===== src/rtl/mips_pkg.sv =====
// Shared definitions for the multi-cycle MIPS core: opcode/funct values,
// controller state encoding, datapath mux encodings and instruction-class decode.
package mips_pkg;

    // Primary opcodes (IR[31:26])
    localparam logic [5:0] OP_RTYPE = 6'h00;
    localparam logic [5:0] OP_J     = 6'h02;
    localparam logic [5:0] OP_JAL   = 6'h03;
    localparam logic [5:0] OP_BEQ   = 6'h04;
    localparam logic [5:0] OP_ORI   = 6'h0d;
    localparam logic [5:0] OP_LUI   = 6'h0f;
    localparam logic [5:0] OP_LW    = 6'h23;
    localparam logic [5:0] OP_SW    = 6'h2b;

    // R-type function codes (IR[5:0])
    localparam logic [5:0] FN_SLL   = 6'h00;
    localparam logic [5:0] FN_JR    = 6'h08;
    localparam logic [5:0] FN_MFHI  = 6'h10;
    localparam logic [5:0] FN_MTHI  = 6'h11;
    localparam logic [5:0] FN_MFLO  = 6'h12;
    localparam logic [5:0] FN_MTLO  = 6'h13;
    localparam logic [5:0] FN_MULT  = 6'h18;
    localparam logic [5:0] FN_MULTU = 6'h19;
    localparam logic [5:0] FN_DIV   = 6'h1a;
    localparam logic [5:0] FN_DIVU  = 6'h1b;
    localparam logic [5:0] FN_ADDU  = 6'h21;
    localparam logic [5:0] FN_SUBU  = 6'h23;

    // Controller states; the numeric values are visible on the debug port
    typedef enum logic [2:0] {
        S_FETCH    = 3'd0,
        S_DECODE   = 3'd1,
        S_EXEC     = 3'd2,
        S_MEM      = 3'd3,
        S_WB       = 3'd4,
        S_MDU_WAIT = 3'd5
    } state_e;

    // Next-PC source
    localparam logic [1:0] PC_PLUS4  = 2'd0;
    localparam logic [1:0] PC_BRANCH = 2'd1;
    localparam logic [1:0] PC_JUMP   = 2'd2;
    localparam logic [1:0] PC_REG    = 2'd3;

    // Register file write address source
    localparam logic [1:0] ASEL_RT = 2'd0;
    localparam logic [1:0] ASEL_RD = 2'd1;
    localparam logic [1:0] ASEL_RA = 2'd2;

    // Register file write data source
    localparam logic [1:0] DSEL_ALU  = 2'd0;
    localparam logic [1:0] DSEL_DM   = 2'd1;
    localparam logic [1:0] DSEL_PC4  = 2'd2;
    localparam logic [1:0] DSEL_HILO = 2'd3;

    // Immediate extension
    localparam logic [1:0] EXT_ZERO = 2'd0;
    localparam logic [1:0] EXT_SIGN = 2'd1;
    localparam logic [1:0] EXT_LUI  = 2'd2;

    // ALU operation
    localparam logic [2:0] ALU_ADD = 3'd0;
    localparam logic [2:0] ALU_SUB = 3'd1;
    localparam logic [2:0] ALU_OR  = 3'd2;

    // Width of the MDU busy down-counter (holds DIV_CYC comfortably)
    localparam int MDU_CNT_W = 8;

    // Instruction classes: instructions that sequence identically share a class
    typedef enum logic [3:0] {
        I_NOP, I_ADDU, I_SUBU, I_ORI, I_LUI, I_LW, I_SW, I_BEQ,
        I_J, I_JAL, I_JR, I_MULT, I_DIV, I_MFHL, I_MTHL
    } instr_e;

    // Map op/funct onto a class; anything unrecognised (and sll) behaves as nop
    function automatic instr_e decode_instr(input logic [5:0] op, input logic [5:0] funct);
        instr_e c;
        c = I_NOP;
        case (op)
            OP_RTYPE: begin
                case (funct)
                    FN_ADDU:             c = I_ADDU;
                    FN_SUBU:             c = I_SUBU;
                    FN_JR:               c = I_JR;
                    FN_MULT, FN_MULTU:   c = I_MULT;
                    FN_DIV, FN_DIVU:     c = I_DIV;
                    FN_MFHI, FN_MFLO:    c = I_MFHL;
                    FN_MTHI, FN_MTLO:    c = I_MTHL;
                    default:             c = I_NOP;
                endcase
            end
            OP_J:    c = I_J;
            OP_JAL:  c = I_JAL;
            OP_BEQ:  c = I_BEQ;
            OP_ORI:  c = I_ORI;
            OP_LUI:  c = I_LUI;
            OP_LW:   c = I_LW;
            OP_SW:   c = I_SW;
            default: c = I_NOP;
        endcase
        return c;
    endfunction

endpackage


===== src/rtl/mc_mdu_timer.sv =====
// Busy down-counter for the multiply/divide unit. A load pulse sets the
// number of busy cycles; busy stays high until the count drains to zero.
module mc_mdu_timer
    import mips_pkg::*;
(
    input  logic                 clk,
    input  logic                 reset,
    input  logic                 load,
    input  logic [MDU_CNT_W-1:0] load_val,
    output logic                 busy
);

    logic [MDU_CNT_W-1:0] count;

    // Load on start, otherwise count down one per cycle until empty
    always_ff @(posedge clk) begin
        if (reset) begin
            count <= '0;
        end else if (load) begin
            count <= load_val;
        end else if (count != '0) begin
            count <= count - 1'b1;
        end
    end

    assign busy = (count != '0);

endmodule


===== src/rtl/mc_ctrl.sv =====
// Multi-cycle main controller: steps one instruction at a time through
// FETCH/DECODE/EXEC/MEM/WB and drives the datapath mux selects and write enables.
// Optional multiply/divide sequencing is enabled by defining MC_CTRL_MDU_EN;
// without it the MDU opcodes behave as nop and mdu_start/busy stay 0.
module mc_ctrl
    import mips_pkg::*;
#(
    parameter int MULT_CYC = 5,
    parameter int DIV_CYC  = 10
) (
    input  logic       clk,
    input  logic       reset,
    input  logic [5:0] op,
    input  logic [5:0] funct,
    input  logic       zero,
    output logic       pc_we,
    output logic [1:0] pc_sel,
    output logic       ir_we,
    output logic       grf_we,
    output logic [1:0] grf_asel,
    output logic [1:0] grf_dsel,
    output logic       alu_srcb,
    output logic [1:0] ext_op,
    output logic [2:0] alu_op,
    output logic       dm_we,
    output logic       mdu_start,
    output logic       busy,
    output logic [2:0] state
);

    state_e cur_state;
    state_e nxt_state;
    instr_e cls;
    logic   mdu_busy;

    // Classify the instruction in IR; MDU classes collapse to nop when the unit is absent
    always_comb begin
        cls = decode_instr(op, funct);
`ifndef MC_CTRL_MDU_EN
        if (cls inside {I_MULT, I_DIV, I_MFHL, I_MTHL}) begin
            cls = I_NOP;
        end
`endif
    end

`ifdef MC_CTRL_MDU_EN
    logic [MDU_CNT_W-1:0] mdu_load_val;

    assign mdu_load_val = (cls == I_DIV) ? MDU_CNT_W'(DIV_CYC) : MDU_CNT_W'(MULT_CYC);

    mc_mdu_timer u_mdu_timer (
        .clk      (clk),
        .reset    (reset),
        .load     (mdu_start),
        .load_val (mdu_load_val),
        .busy     (mdu_busy)
    );
`else
    logic unused_cfg;

    assign unused_cfg = (MULT_CYC != 0) ^ (DIV_CYC != 0);
    assign mdu_busy   = 1'b0;
`endif

    // State register; reset returns to FETCH, abandoning any instruction in flight
    always_ff @(posedge clk) begin
        if (reset) begin
            cur_state <= S_FETCH;
        end else begin
            cur_state <= nxt_state;
        end
    end

    // Next-state selection from the current state and instruction class
    always_comb begin
        nxt_state = S_FETCH;
        case (cur_state)
            S_FETCH: nxt_state = S_DECODE;
            S_DECODE: begin
                case (cls)
                    I_J, I_JAL, I_JR, I_NOP:      nxt_state = S_FETCH;
                    I_MULT, I_DIV, I_MFHL, I_MTHL: nxt_state = mdu_busy ? S_MDU_WAIT : S_EXEC;
                    default:                      nxt_state = S_EXEC;
                endcase
            end
            S_EXEC: begin
                case (cls)
                    I_ADDU, I_SUBU, I_ORI, I_LUI, I_MFHL: nxt_state = S_WB;
                    I_LW, I_SW:                          nxt_state = S_MEM;
                    default:                             nxt_state = S_FETCH;
                endcase
            end
            S_MEM:      nxt_state = (cls == I_LW) ? S_WB : S_FETCH;
            S_WB:       nxt_state = S_FETCH;
            S_MDU_WAIT: nxt_state = mdu_busy ? S_MDU_WAIT : S_EXEC;
            default:    nxt_state = S_FETCH;
        endcase
    end

    // Datapath controls; ALU/ext settings persist from EXEC through WB, writes are masked in reset
    always_comb begin
        pc_we     = 1'b0;
        pc_sel    = PC_PLUS4;
        ir_we     = 1'b0;
        grf_we    = 1'b0;
        grf_asel  = ASEL_RT;
        grf_dsel  = DSEL_ALU;
        alu_srcb  = 1'b0;
        ext_op    = EXT_ZERO;
        alu_op    = ALU_ADD;
        dm_we     = 1'b0;
        mdu_start = 1'b0;
        case (cur_state)
            S_FETCH: begin
                ir_we  = 1'b1;
                pc_we  = 1'b1;
                pc_sel = PC_PLUS4;
            end
            S_DECODE: begin
                case (cls)
                    I_J: begin
                        pc_we  = 1'b1;
                        pc_sel = PC_JUMP;
                    end
                    I_JAL: begin
                        pc_we    = 1'b1;
                        pc_sel   = PC_JUMP;
                        grf_we   = 1'b1;
                        grf_asel = ASEL_RA;
                        grf_dsel = DSEL_PC4;
                    end
                    I_JR: begin
                        pc_we  = 1'b1;
                        pc_sel = PC_REG;
                    end
                    default: ;
                endcase
            end
            S_EXEC, S_MEM, S_WB: begin
                case (cls)
                    I_SUBU, I_BEQ: alu_op = ALU_SUB;
                    I_ORI: begin
                        alu_op   = ALU_OR;
                        alu_srcb = 1'b1;
                        ext_op   = EXT_ZERO;
                    end
                    I_LUI: begin
                        alu_op   = ALU_OR;
                        alu_srcb = 1'b1;
                        ext_op   = EXT_LUI;
                    end
                    I_LW, I_SW: begin
                        alu_op   = ALU_ADD;
                        alu_srcb = 1'b1;
                        ext_op   = EXT_SIGN;
                    end
                    default: ;
                endcase
                if (cur_state == S_EXEC) begin
                    if (cls == I_BEQ) begin
                        pc_we  = zero;
                        pc_sel = PC_BRANCH;
                    end
                    if (cls == I_MULT || cls == I_DIV) begin
                        mdu_start = 1'b1;
                    end
                end
                if (cur_state == S_MEM && cls == I_SW) begin
                    dm_we = 1'b1;
                end
                if (cur_state == S_WB) begin
                    case (cls)
                        I_ADDU, I_SUBU: begin
                            grf_we   = 1'b1;
                            grf_asel = ASEL_RD;
                            grf_dsel = DSEL_ALU;
                        end
                        I_ORI, I_LUI: begin
                            grf_we   = 1'b1;
                            grf_asel = ASEL_RT;
                            grf_dsel = DSEL_ALU;
                        end
                        I_LW: begin
                            grf_we   = 1'b1;
                            grf_asel = ASEL_RT;
                            grf_dsel = DSEL_DM;
                        end
                        I_MFHL: begin
                            grf_we   = 1'b1;
                            grf_asel = ASEL_RD;
                            grf_dsel = DSEL_HILO;
                        end
                        default: ;
                    endcase
                end
            end
            default: ;
        endcase
        if (reset) begin
            pc_we     = 1'b0;
            ir_we     = 1'b0;
            grf_we    = 1'b0;
            dm_we     = 1'b0;
            mdu_start = 1'b0;
        end
    end

    assign busy  = mdu_busy & ~reset;
    assign state = cur_state;

endmodule


===== config.mk =====
export PLATFORM = asap7
export DESIGN_NAME = mc_ctrl
export DESIGN_NICKNAME = d
export VERILOG_FILES = /design/src/rtl/mips_pkg.sv /design/src/rtl/mc_mdu_timer.sv /design/src/rtl/mc_ctrl.sv
export SDC_FILE = /design/constraint.sdc
export NUM_CORES = 1
export LEC_CHECK = 0
export BUFFER_PORTS_ARGS = -buffer_cell BUFx4_ASAP7_75t_R
export CAP_MARGIN = 30
export CORE_UTILIZATION = 48
export CORNER = TC
export CTS_BUF_LIST = BUFx4_ASAP7_75t_R BUFx8_ASAP7_75t_R BUFx16f_ASAP7_75t_R
export CTS_CLUSTER_SIZE = 20
export DETAILED_ROUTE_END_ITERATION = 10
export PLACE_DENSITY = 0.9
export REMOVE_ABC_BUFFERS = 1
export SETUP_SLACK_MARGIN = 50.0
export SLEW_MARGIN = 20
export SYNTH_ARGS = -nofsm -noshare
export SYNTH_HDL_FRONTEND = slang
export SYNTH_SLANG_ARGS = --single-unit

===== constraint.sdc =====
# times in ps, capacitances in fF
create_clock -name clk -period 299 [get_ports clk]
set_input_delay 29.9 -clock clk [delete_from_list [all_inputs] [get_ports clk]]
set_output_delay 29.9 -clock clk [all_outputs]
set_load 10 [all_outputs]

# After elaboration in Yosys (flattened, before gate mapping)
# Index checks and enable logic that the tools add are counted.
[totals]
ff_bits = 3
input_bits = 15
[op_classes]
n_mux = 43
reduce_logical = 21
eq_ne = 40
[op_table]
columns = ["op", "n"]
rows = [
  ["6-bit by 5-bit == test with 1-bit output, second input constant", 8],
  ["4-bit == test, second input constant", 10],
  ["4-bit one-hot mux with 8 select lines", 1],
  ["2-bit one-hot mux with 2 select lines", 7],
  ["4-bit one-hot mux with 7 select lines", 1],
  ["6-bit == test, second input constant", 4],
  ["1-bit 2-to-1 mux", 23],
  ["6-bit by 4-bit == test with 1-bit output, second input constant", 3],
  ["4-bit by 3-bit == test with 1-bit output, second input constant", 4],
  ["2-bit OR reduction", 8],
  ["3-bit one-hot mux with 5 select lines", 1],
  ["6-bit by 2-bit == test with 1-bit output, second input constant", 2],
  ["2-bit 2-to-1 mux", 5],
  ["3-bit OR reduction", 3],
  ["4-bit by 2-bit == test with 1-bit output, second input constant", 2],
  ["4-bit OR reduction", 2],
  ["3-bit by 2-bit == test with 1-bit output, second input constant", 2],
  ["3-bit == test, second input constant", 2],
  ["6-bit by 3-bit == test with 1-bit output, second input constant", 1],
  ["6-bit zero test", 1],
  ["3-bit one-hot mux with 2 select lines", 1],
  ["6-bit OR reduction", 1],
  ["5-bit OR reduction", 1],
  ["4-bit by 1-bit == test with 1-bit output, second input constant", 1],
  ["other kinds (10)", 10],
]

# Longest topological paths before layout
# Gate-level depths: netlist (run 1).
[logic_depth]
ltp_word = 13
mapped_depth = 7
depth_no_buf = 6

# Least setup slack after synthesis (run 1)
# Ideal clock, no wire load.
[synth_timing]
path_type = "reg-to-output"
start = "reg cur_state[1], in the netlist state[1]"
end = "out pc_sel[0]"
path_slack_ps = -75.0
t_required_ps = 269.1
stages_incl_launch_ff = 7
t_arrival_ps = 344.1
cell_sequence = "DFFHQNx1 INVx1 OR4x1 OR4x1 NOR3x1 OA21x2 AO21x1"
[synth_between]
elab_chain_len = 3
elab_cells_between_ends = 7
[synth_lines]
columns = ["item", "line_no", "rtl"]
rows = [
  ["start: declaration", "mc_ctrl.sv:31", "state_e cur_state;"],
  ["start signal: assignment", "mc_ctrl.sv:70", "cur_state <= nxt_state;"],
  ["3-bit by 2-bit == test with 1-bit output (tied with other cells)", "mc_ctrl.sv:113, mc_ctrl.sv:159", ""],
  ["3-bit OR reduction / 1-bit 2-to-1 mux (equally long branches)", "mc_ctrl.sv:113, mc_ctrl.sv:159", ""],
  ["2-bit one-hot mux with 2 select lines *", "mc_ctrl.sv:113", "case (cur_state)"],
  ["end: declaration", "mc_ctrl.sv:17", "output logic [1:0] pc_sel,"],
]
# Every way passes the cells marked *; elsewhere a longest branch is shown, timed or not.

# Worst setup path after layout (run 1)
[layout_timing]
start = "reg cur_state[2], in the netlist state[2]"
end = "out grf_we"
[layout_between]
elab_chain_len = 4
elab_cells_between_ends = 8
[layout_lines]
columns = ["item", "line_no", "rtl"]
rows = [
  ["3-bit by 2-bit == test with 1-bit output / 3-bit == test (equally long branches)", "mc_ctrl.sv:113, mc_ctrl.sv:171", ""],
  ["3-bit OR reduction / 1-bit 2-to-1 mux (equally long branches)", "mc_ctrl.sv:113, mc_ctrl.sv:171", ""],
  ["1-bit one-hot mux with 2 select lines *", "mc_ctrl.sv:113", ""],
  ["1-bit 2-to-1 mux *", "mc_ctrl.sv:199", "if (reset) begin"],
  ["end: declaration", "mc_ctrl.sv:19", "output logic grf_we,"],
]
# Marked as above.

==> out/summary.txt, run 1 <==
M4 Wirelength: 46 um
XOR/XNOR Fraction of Synth Area: 0.0166
Multi-input gate area: 8.54 sq um
Fraction of registers with async set/reset: 0
Largest net degree at the start of global routing: 9
WL/cell: 2.06 um
Post-route insts no fill: 204
Post-synth top area cell: AO21x1
Die H: 6.68 um
Total Wirelength: 421 um
Static leakage: 0.0262 uW
Max reg flops: 3
Adder-Cell Fraction of Synth Area: 0
DR iter-0 viols: 34
Vias post-DR: 1,467
Critical path fanouts, max: 4
WHS Path Cells: 4
Initial Util: 0.494
Row count: 17
Hold Buf Count CTS: 0
Pwr dens: 4520 nW/um^2
Storage cell area: 0.875 sq um
Hold Path Sink: state[1]
RR Endpoint: state[1]
Detail-routed via count per cell: 7.19
FF-to-FF Start: state[1]
WHS: 44.4 ps
Synth cell types: 32
GP Congestion: 0.477
Total grt overflow: 0
CTS Sinks: 3
Setup crit end kind: output port
Wl on M2: 131 um
Crit path required time: 269 ps
Synth Instances: 102
CP Launch Type: flop
Tot GR Track Use: 0.0975
Commonest cells in the synthesized netlist: INVx1 (13), AO21x1 (10), AND3x1 (9)
Cts bufs inserted: 3
Worst path arrival time: 299 ps
CTS tree: done
R2R depth: 7
I/O Buffers: 32
CTS Root Cell: BUFx4
Clock Latency Late Sink: 45 ps
H-tree depth: 1
Main combinational cell family by area after synthesis: simple AND/OR/NAND/NOR gates
Clock Skews: 0.645 ps
Post-layout net count: 186
Number of I/O pins: 36
Cell total after placement: 191
Vias in the first global route: 1,293
Global-route wire length before repair: 548 um
Avg Cell Area, Syn: 0.103 sq um
Number of detailed-route iterations in the first pass: 2
Hold path startpoint: reset
Routed Antenna Nets: 0
Area contributors post-synth: AO21x1 (8.3%), DFFHQNx1 (8.3%), OA21x2 (7.8%), AND3x1 (7.5%), AND2x2 (5.8%)
Final setup margin: -29.5 ps
RSZ-0062 raised after global routing: yes
Status: finished, violations left
Die area: 44.7 sq um
Final instance area: 19.6 sq um
Final setup fails: 8
Syn-to-layout area delta: 86.4%
Cell with the most instances after synthesis: INVx1
Reg2reg setup slack: 80 ps
Netlist Area Pre-Place: 10.5 sq um
Pre-CTS WS: -22.4 ps
Area share of the largest cell type after synthesis: 0.0831
Timing-limited maximum frequency: 3.04 GHz
Final period utilization: 1.10
Clock Pin Slew Worst Setup and Hold Paths: 11 ps
Max Slew Vio Count: 0
Dpl cell area: 16.7 sq um
Slew margin rel.: 0.874
Worst hold path type: in2reg
Die Width: 6.68 um
Simple logic cell fraction of the synthesized area: 0.389
Detailed Place HPWL: 255 um
Max VDD drop: 4.60 mV
Main synth FF type: DFFHQNx1
Ant diodes: 0
Clock buffer depth: 2
Violated checks: setup timing
Compound-cell area share of the yosys netlist: 0.377
Max-Cap Viols: 0
Final hold vios: 0
Core box area: 21.3 sq um
Min Tclk post-route: 329 ps
Crit Path Class: reg2out
Layout filler cell count: 66
Layout cell share with drive strength beyond 1: 0.624
Yosys reg bits: 3
Drt drc: 0
Worst-Margin Slew: 40.2 ps
Syn. warnings: 1
Seq/Total Area, Yosys: 0.0831
M3 WL: 223 um
power by group:
group	internal [uW]	total (uW)	switching, uW
Sequential	12.5	12.9	0.330
Clock	23.6	31.1	7.47
Combinational	21.4	44.8	23.4
Total	57.6	88.8	31.2
cells in the final DEF (no fill, tap or decap), types with 4 or more instances in the layout:
cell     synthesis  layout
OA21x2           8       8
OR4x1            5       5
OA211x2          4       4
BUFx3            1      36
INVx1           13      13
BUFx4            0      16
AND3x1           9       8
AND5x1           5       5
AO21x1          10       9
AND2x2           7       4
BUFx4f           0       4
BUFx12f          0       5
BUFx6f           2      13
logic make-up after synthesis:
family | Yosys count
flip-flops | 3
AND/OR/NAND/NOR | 41
buffers and inverters | 22
other | 1
XOR/XNOR | 1
AO/OA/AOI/OAI | 34
cell type report:
cell class / instances / area share
multi-input cells: 76 / 0.435
repair buffers: 70 / 0.410
well taps: 34 / 0.0505
flip-flops and latches: 3 / 0.0446
inverters: 14 / 0.0319
clock buffers: 4 / 0.0208
tie cells: 3 / 0.00669
timing repair:
item | CTS | global route
cloned | 0 | 0
endpoints found under the setup margin | 14 | 15
setup buffers | 4 | 5
gates resized for setup | 37 | 12
endpoints found under the hold margin | 0 | 0
pin swaps | 11 | 9
metrics by stage:
step                      TNS, ps  total power, uW  utilization
after floorplan              -271             34.9            -
after global placement      -53.4             52.4        0.782
after detailed placement    -71.8             53.1        0.782
after CTS                   -70.4             84.4        0.874
after global routing         -169             90.6        0.921
final                        -134             88.8        0.921
worst max-delay path: stages, from the launching register on:
cell and delay (ps):
DFFHQNx1 54, INVx1 16, OR4x1 39, OR4x1 39, NOR3x1 24, AO221x1 29
OA211x2 28, BUFx6f 23
metal layers:
| metal | part of all wire | track usage | up-vias |
|---|---|---|---|
| M1 | - | - | 512 |
| M2 | 0.31 | 0.166 | 762 |
| M5 | 0.048 | 0.0408 | 0 |
| M3 | 0.53 | 0.229 | 159 |
| M7 | 0 | 0 | - |
| M6 | 0 | 0 | 0 |
| M4 | 0.11 | 0.0330 | 34 |
how the worst max path moves through the flow:
stage / start / to / cells after the start
floorplan: state[1] / pc_sel[0] / 6
global placement: op[0] / grf_we / 8
detailed placement: op[0] / grf_we / 8
CTS: state[2] / grf_we / 7
global route: state[2] / grf_we / 7
finish: state[2] / grf_we / 7
No activity file was read; power rests on OpenSTA's default activity.
==> inputs of run 2 (changes only) <==
Settings changed: CTS_CLUSTER_DIAMETER set to 8, REMOVE_ABC_BUFFERS 1 to not set.
Clock period 299 ps to 360 ps, I/O delays scaled along.
==> run 2 against run 1 <==
  * The flow now finishes without violations
  * Sequential power down 16%
  * Via count down 21%
  * Die area unchanged
  * Worst setup slack better by 50 ps
  * Cell area down 17%
  * Power down 25%
  * Largest cell class unchanged
  * Sequential cell count unchanged
  * Combinational power down 31%
  * Global-route usage down 1.9 points
  * Non-clock buffer count down 26
  * Clock-buffer cell count unchanged
  * Register-to-register slack better by 49 ps
==> out/summary.txt, run 2 (synthesized netlist as in run 1, its figures left out) <==
FF-to-FF Start: state[1]
Setup TNS: 0 ps
Die area: 44.7 sq um
R2R depth: 7
Cell total after placement: 166
Worst hold path type: in2reg
Cts bufs inserted: 3
Setup crit end kind: output port
Max Slew Vio Count: 0
WHS: 45.2 ps
Most common cell after layout, fill and taps aside: BUFx4
Clock Pin Slew Worst Setup and Hold Paths: 10 ps
Min Tclk post-route: 340 ps
I/O Buffers: 32
Clock Skews: 0.917 ps
CP peak stage delay: 71 ps
Timing-limited maximum frequency: 2.94 GHz
Detailed Place HPWL: 236 um
Cell chain of the critical path: INVx3 -> OR4x1 -> OR4x1 -> NOR3x1 -> AO221x1 -> OA211x2 -> BUFx6f
Core box area: 21.3 sq um
Uppermost routed layer: M5
WL/cell: 1.66 um
M3 WL: 168 um
Static leakage: 0.0194 uW
DR iter-0 viols: 12
CP Launch Type: flop
Layout cell share with drive strength beyond 1: 0.597
Final period utilization: 0.943
Pwr dens: 4090 nW/um^2
H-tree depth: 1
Vias in the first global route: 1,090
CTS Sinks: 3
Clock Latency Late Sink: 44 ps
Layout filler cell count: 115
Ant diodes: 0
Number of detailed-route iterations in the first pass: 3
Initial Util: 0.494
Final hold vios: 0
Syn-to-layout area delta: 55.0%
Die Width: 6.68 um
Status: completed
Final instance area: 16.3 sq um
Largest net degree at the start of global routing: 9
Hold Buf Count CTS: 0
CP max-delay cell: DFFHQNx2
Detail-routed via count per cell: 6.54
Pwr Total: 66.7 uW
RSZ-0062 raised after global routing: yes
M4 Wirelength: 27 um
WHS Path Cells: 4
Max-Cap Viols: 0
Hold Path Sink: state[1]
Post-route insts no fill: 178
Total grt overflow: 0
Max reg flops: 3
Critical path fanouts, max: 7
RR Endpoint: state[1]
Crit Path Class: reg2out
Crit-path most repeated cell: OR4x1
Die H: 6.68 um
Row count: 17
Most frequent cells in the layout: BUFx4 (24), BUFx3 (12), INVx1 (9), AND3x1 (9)
Crit path required time: 324 ps
Global-route wire length before repair: 453 um
Total Wirelength: 295 um
Routed Antenna Nets: 0
Vias post-DR: 1,164
Clock buffer depth: 2
Max VDD drop: 2.22 mV
Drt drc: 0
Worst path arrival time: 304 ps
CTS tree: done
Wl on M2: 87 um
GP Congestion: 0.501
Worst-Margin Slew: 43.1 ps
Final setup fails: 0
Dpl cell area: 14.6 sq um
Tot GR Track Use: 0.0788
Post-layout net count: 160
Hold path startpoint: reset
CTS Root Cell: BUFx4
Reg2reg setup slack: 129 ps
Number of I/O pins: 36
Slew margin rel.: 0.865
[run 2: cell count changes in the layout (fill, tap and decap cells not counted), sizes merged]
cell  delta
BUF     -26
[run 2: per-stage QoR]
stage	setup WS, ps	utilization
2_1_floorplan	22.4	-
3_3_place_gp	23.4	0.683
3_5_place_dp	21.5	0.683
4_1_cts	18.9	0.752
5_1_grt	14.0	0.765
6_report	20.4	0.765
[run 2: area by class of cell]
class                   count  area, sq um  share of cell area
multi-input cells          76         8.33               0.510
repair buffers             44         4.84               0.297
well taps                  34        0.991              0.0608
flip-flops and latches      3        0.904              0.0554
inverters                  14        0.714              0.0438
clock buffers               4        0.408              0.0250
tie cells                   3        0.131             0.00804
[run 2: repair_timing]
item                       CTS  global route
setup buffers                6             2
setup endpoints to repair    8             8
pin swaps                    7             8
resized for setup           19             7
[run 2: worst max path at each step]
stage,startpoint,end,slack (ps),cells after the start
5_1_grt,state[1],grf_we,14,7
3_3_place_gp,op[0],grf_we,23,9
3_5_place_dp,op[3],grf_we,22,8
4_1_cts,state[1],grf_we,19,7
2_1_floorplan,state[1],pc_we,22,6
6_report,state[1],grf_we,20,7
[run 2: worst max-delay path, delay by kind of cell, from the launching register on]
kind                   cells  cell delay [ps]
buffers and inverters      2               35
flip-flops                 1               71
AND/OR/NAND/NOR            3               97
AO/OA/AOI/OAI              2               55
[run 2: power breakdown]
group | switching (uW) | internal [uW]
sequential | 0.395 | 10.5
clock | 5.56 | 19.6
combinational | 17.3 | 13.4
total | 23.3 | 43.4
[run 2: routing by layer]
metal	global-route usage	vias up
M7	0	-
M6	0	0
M5	0.0239	0
M4	0.0224	19
M3	0.192	88
M2	0.138	597
M1	-	460
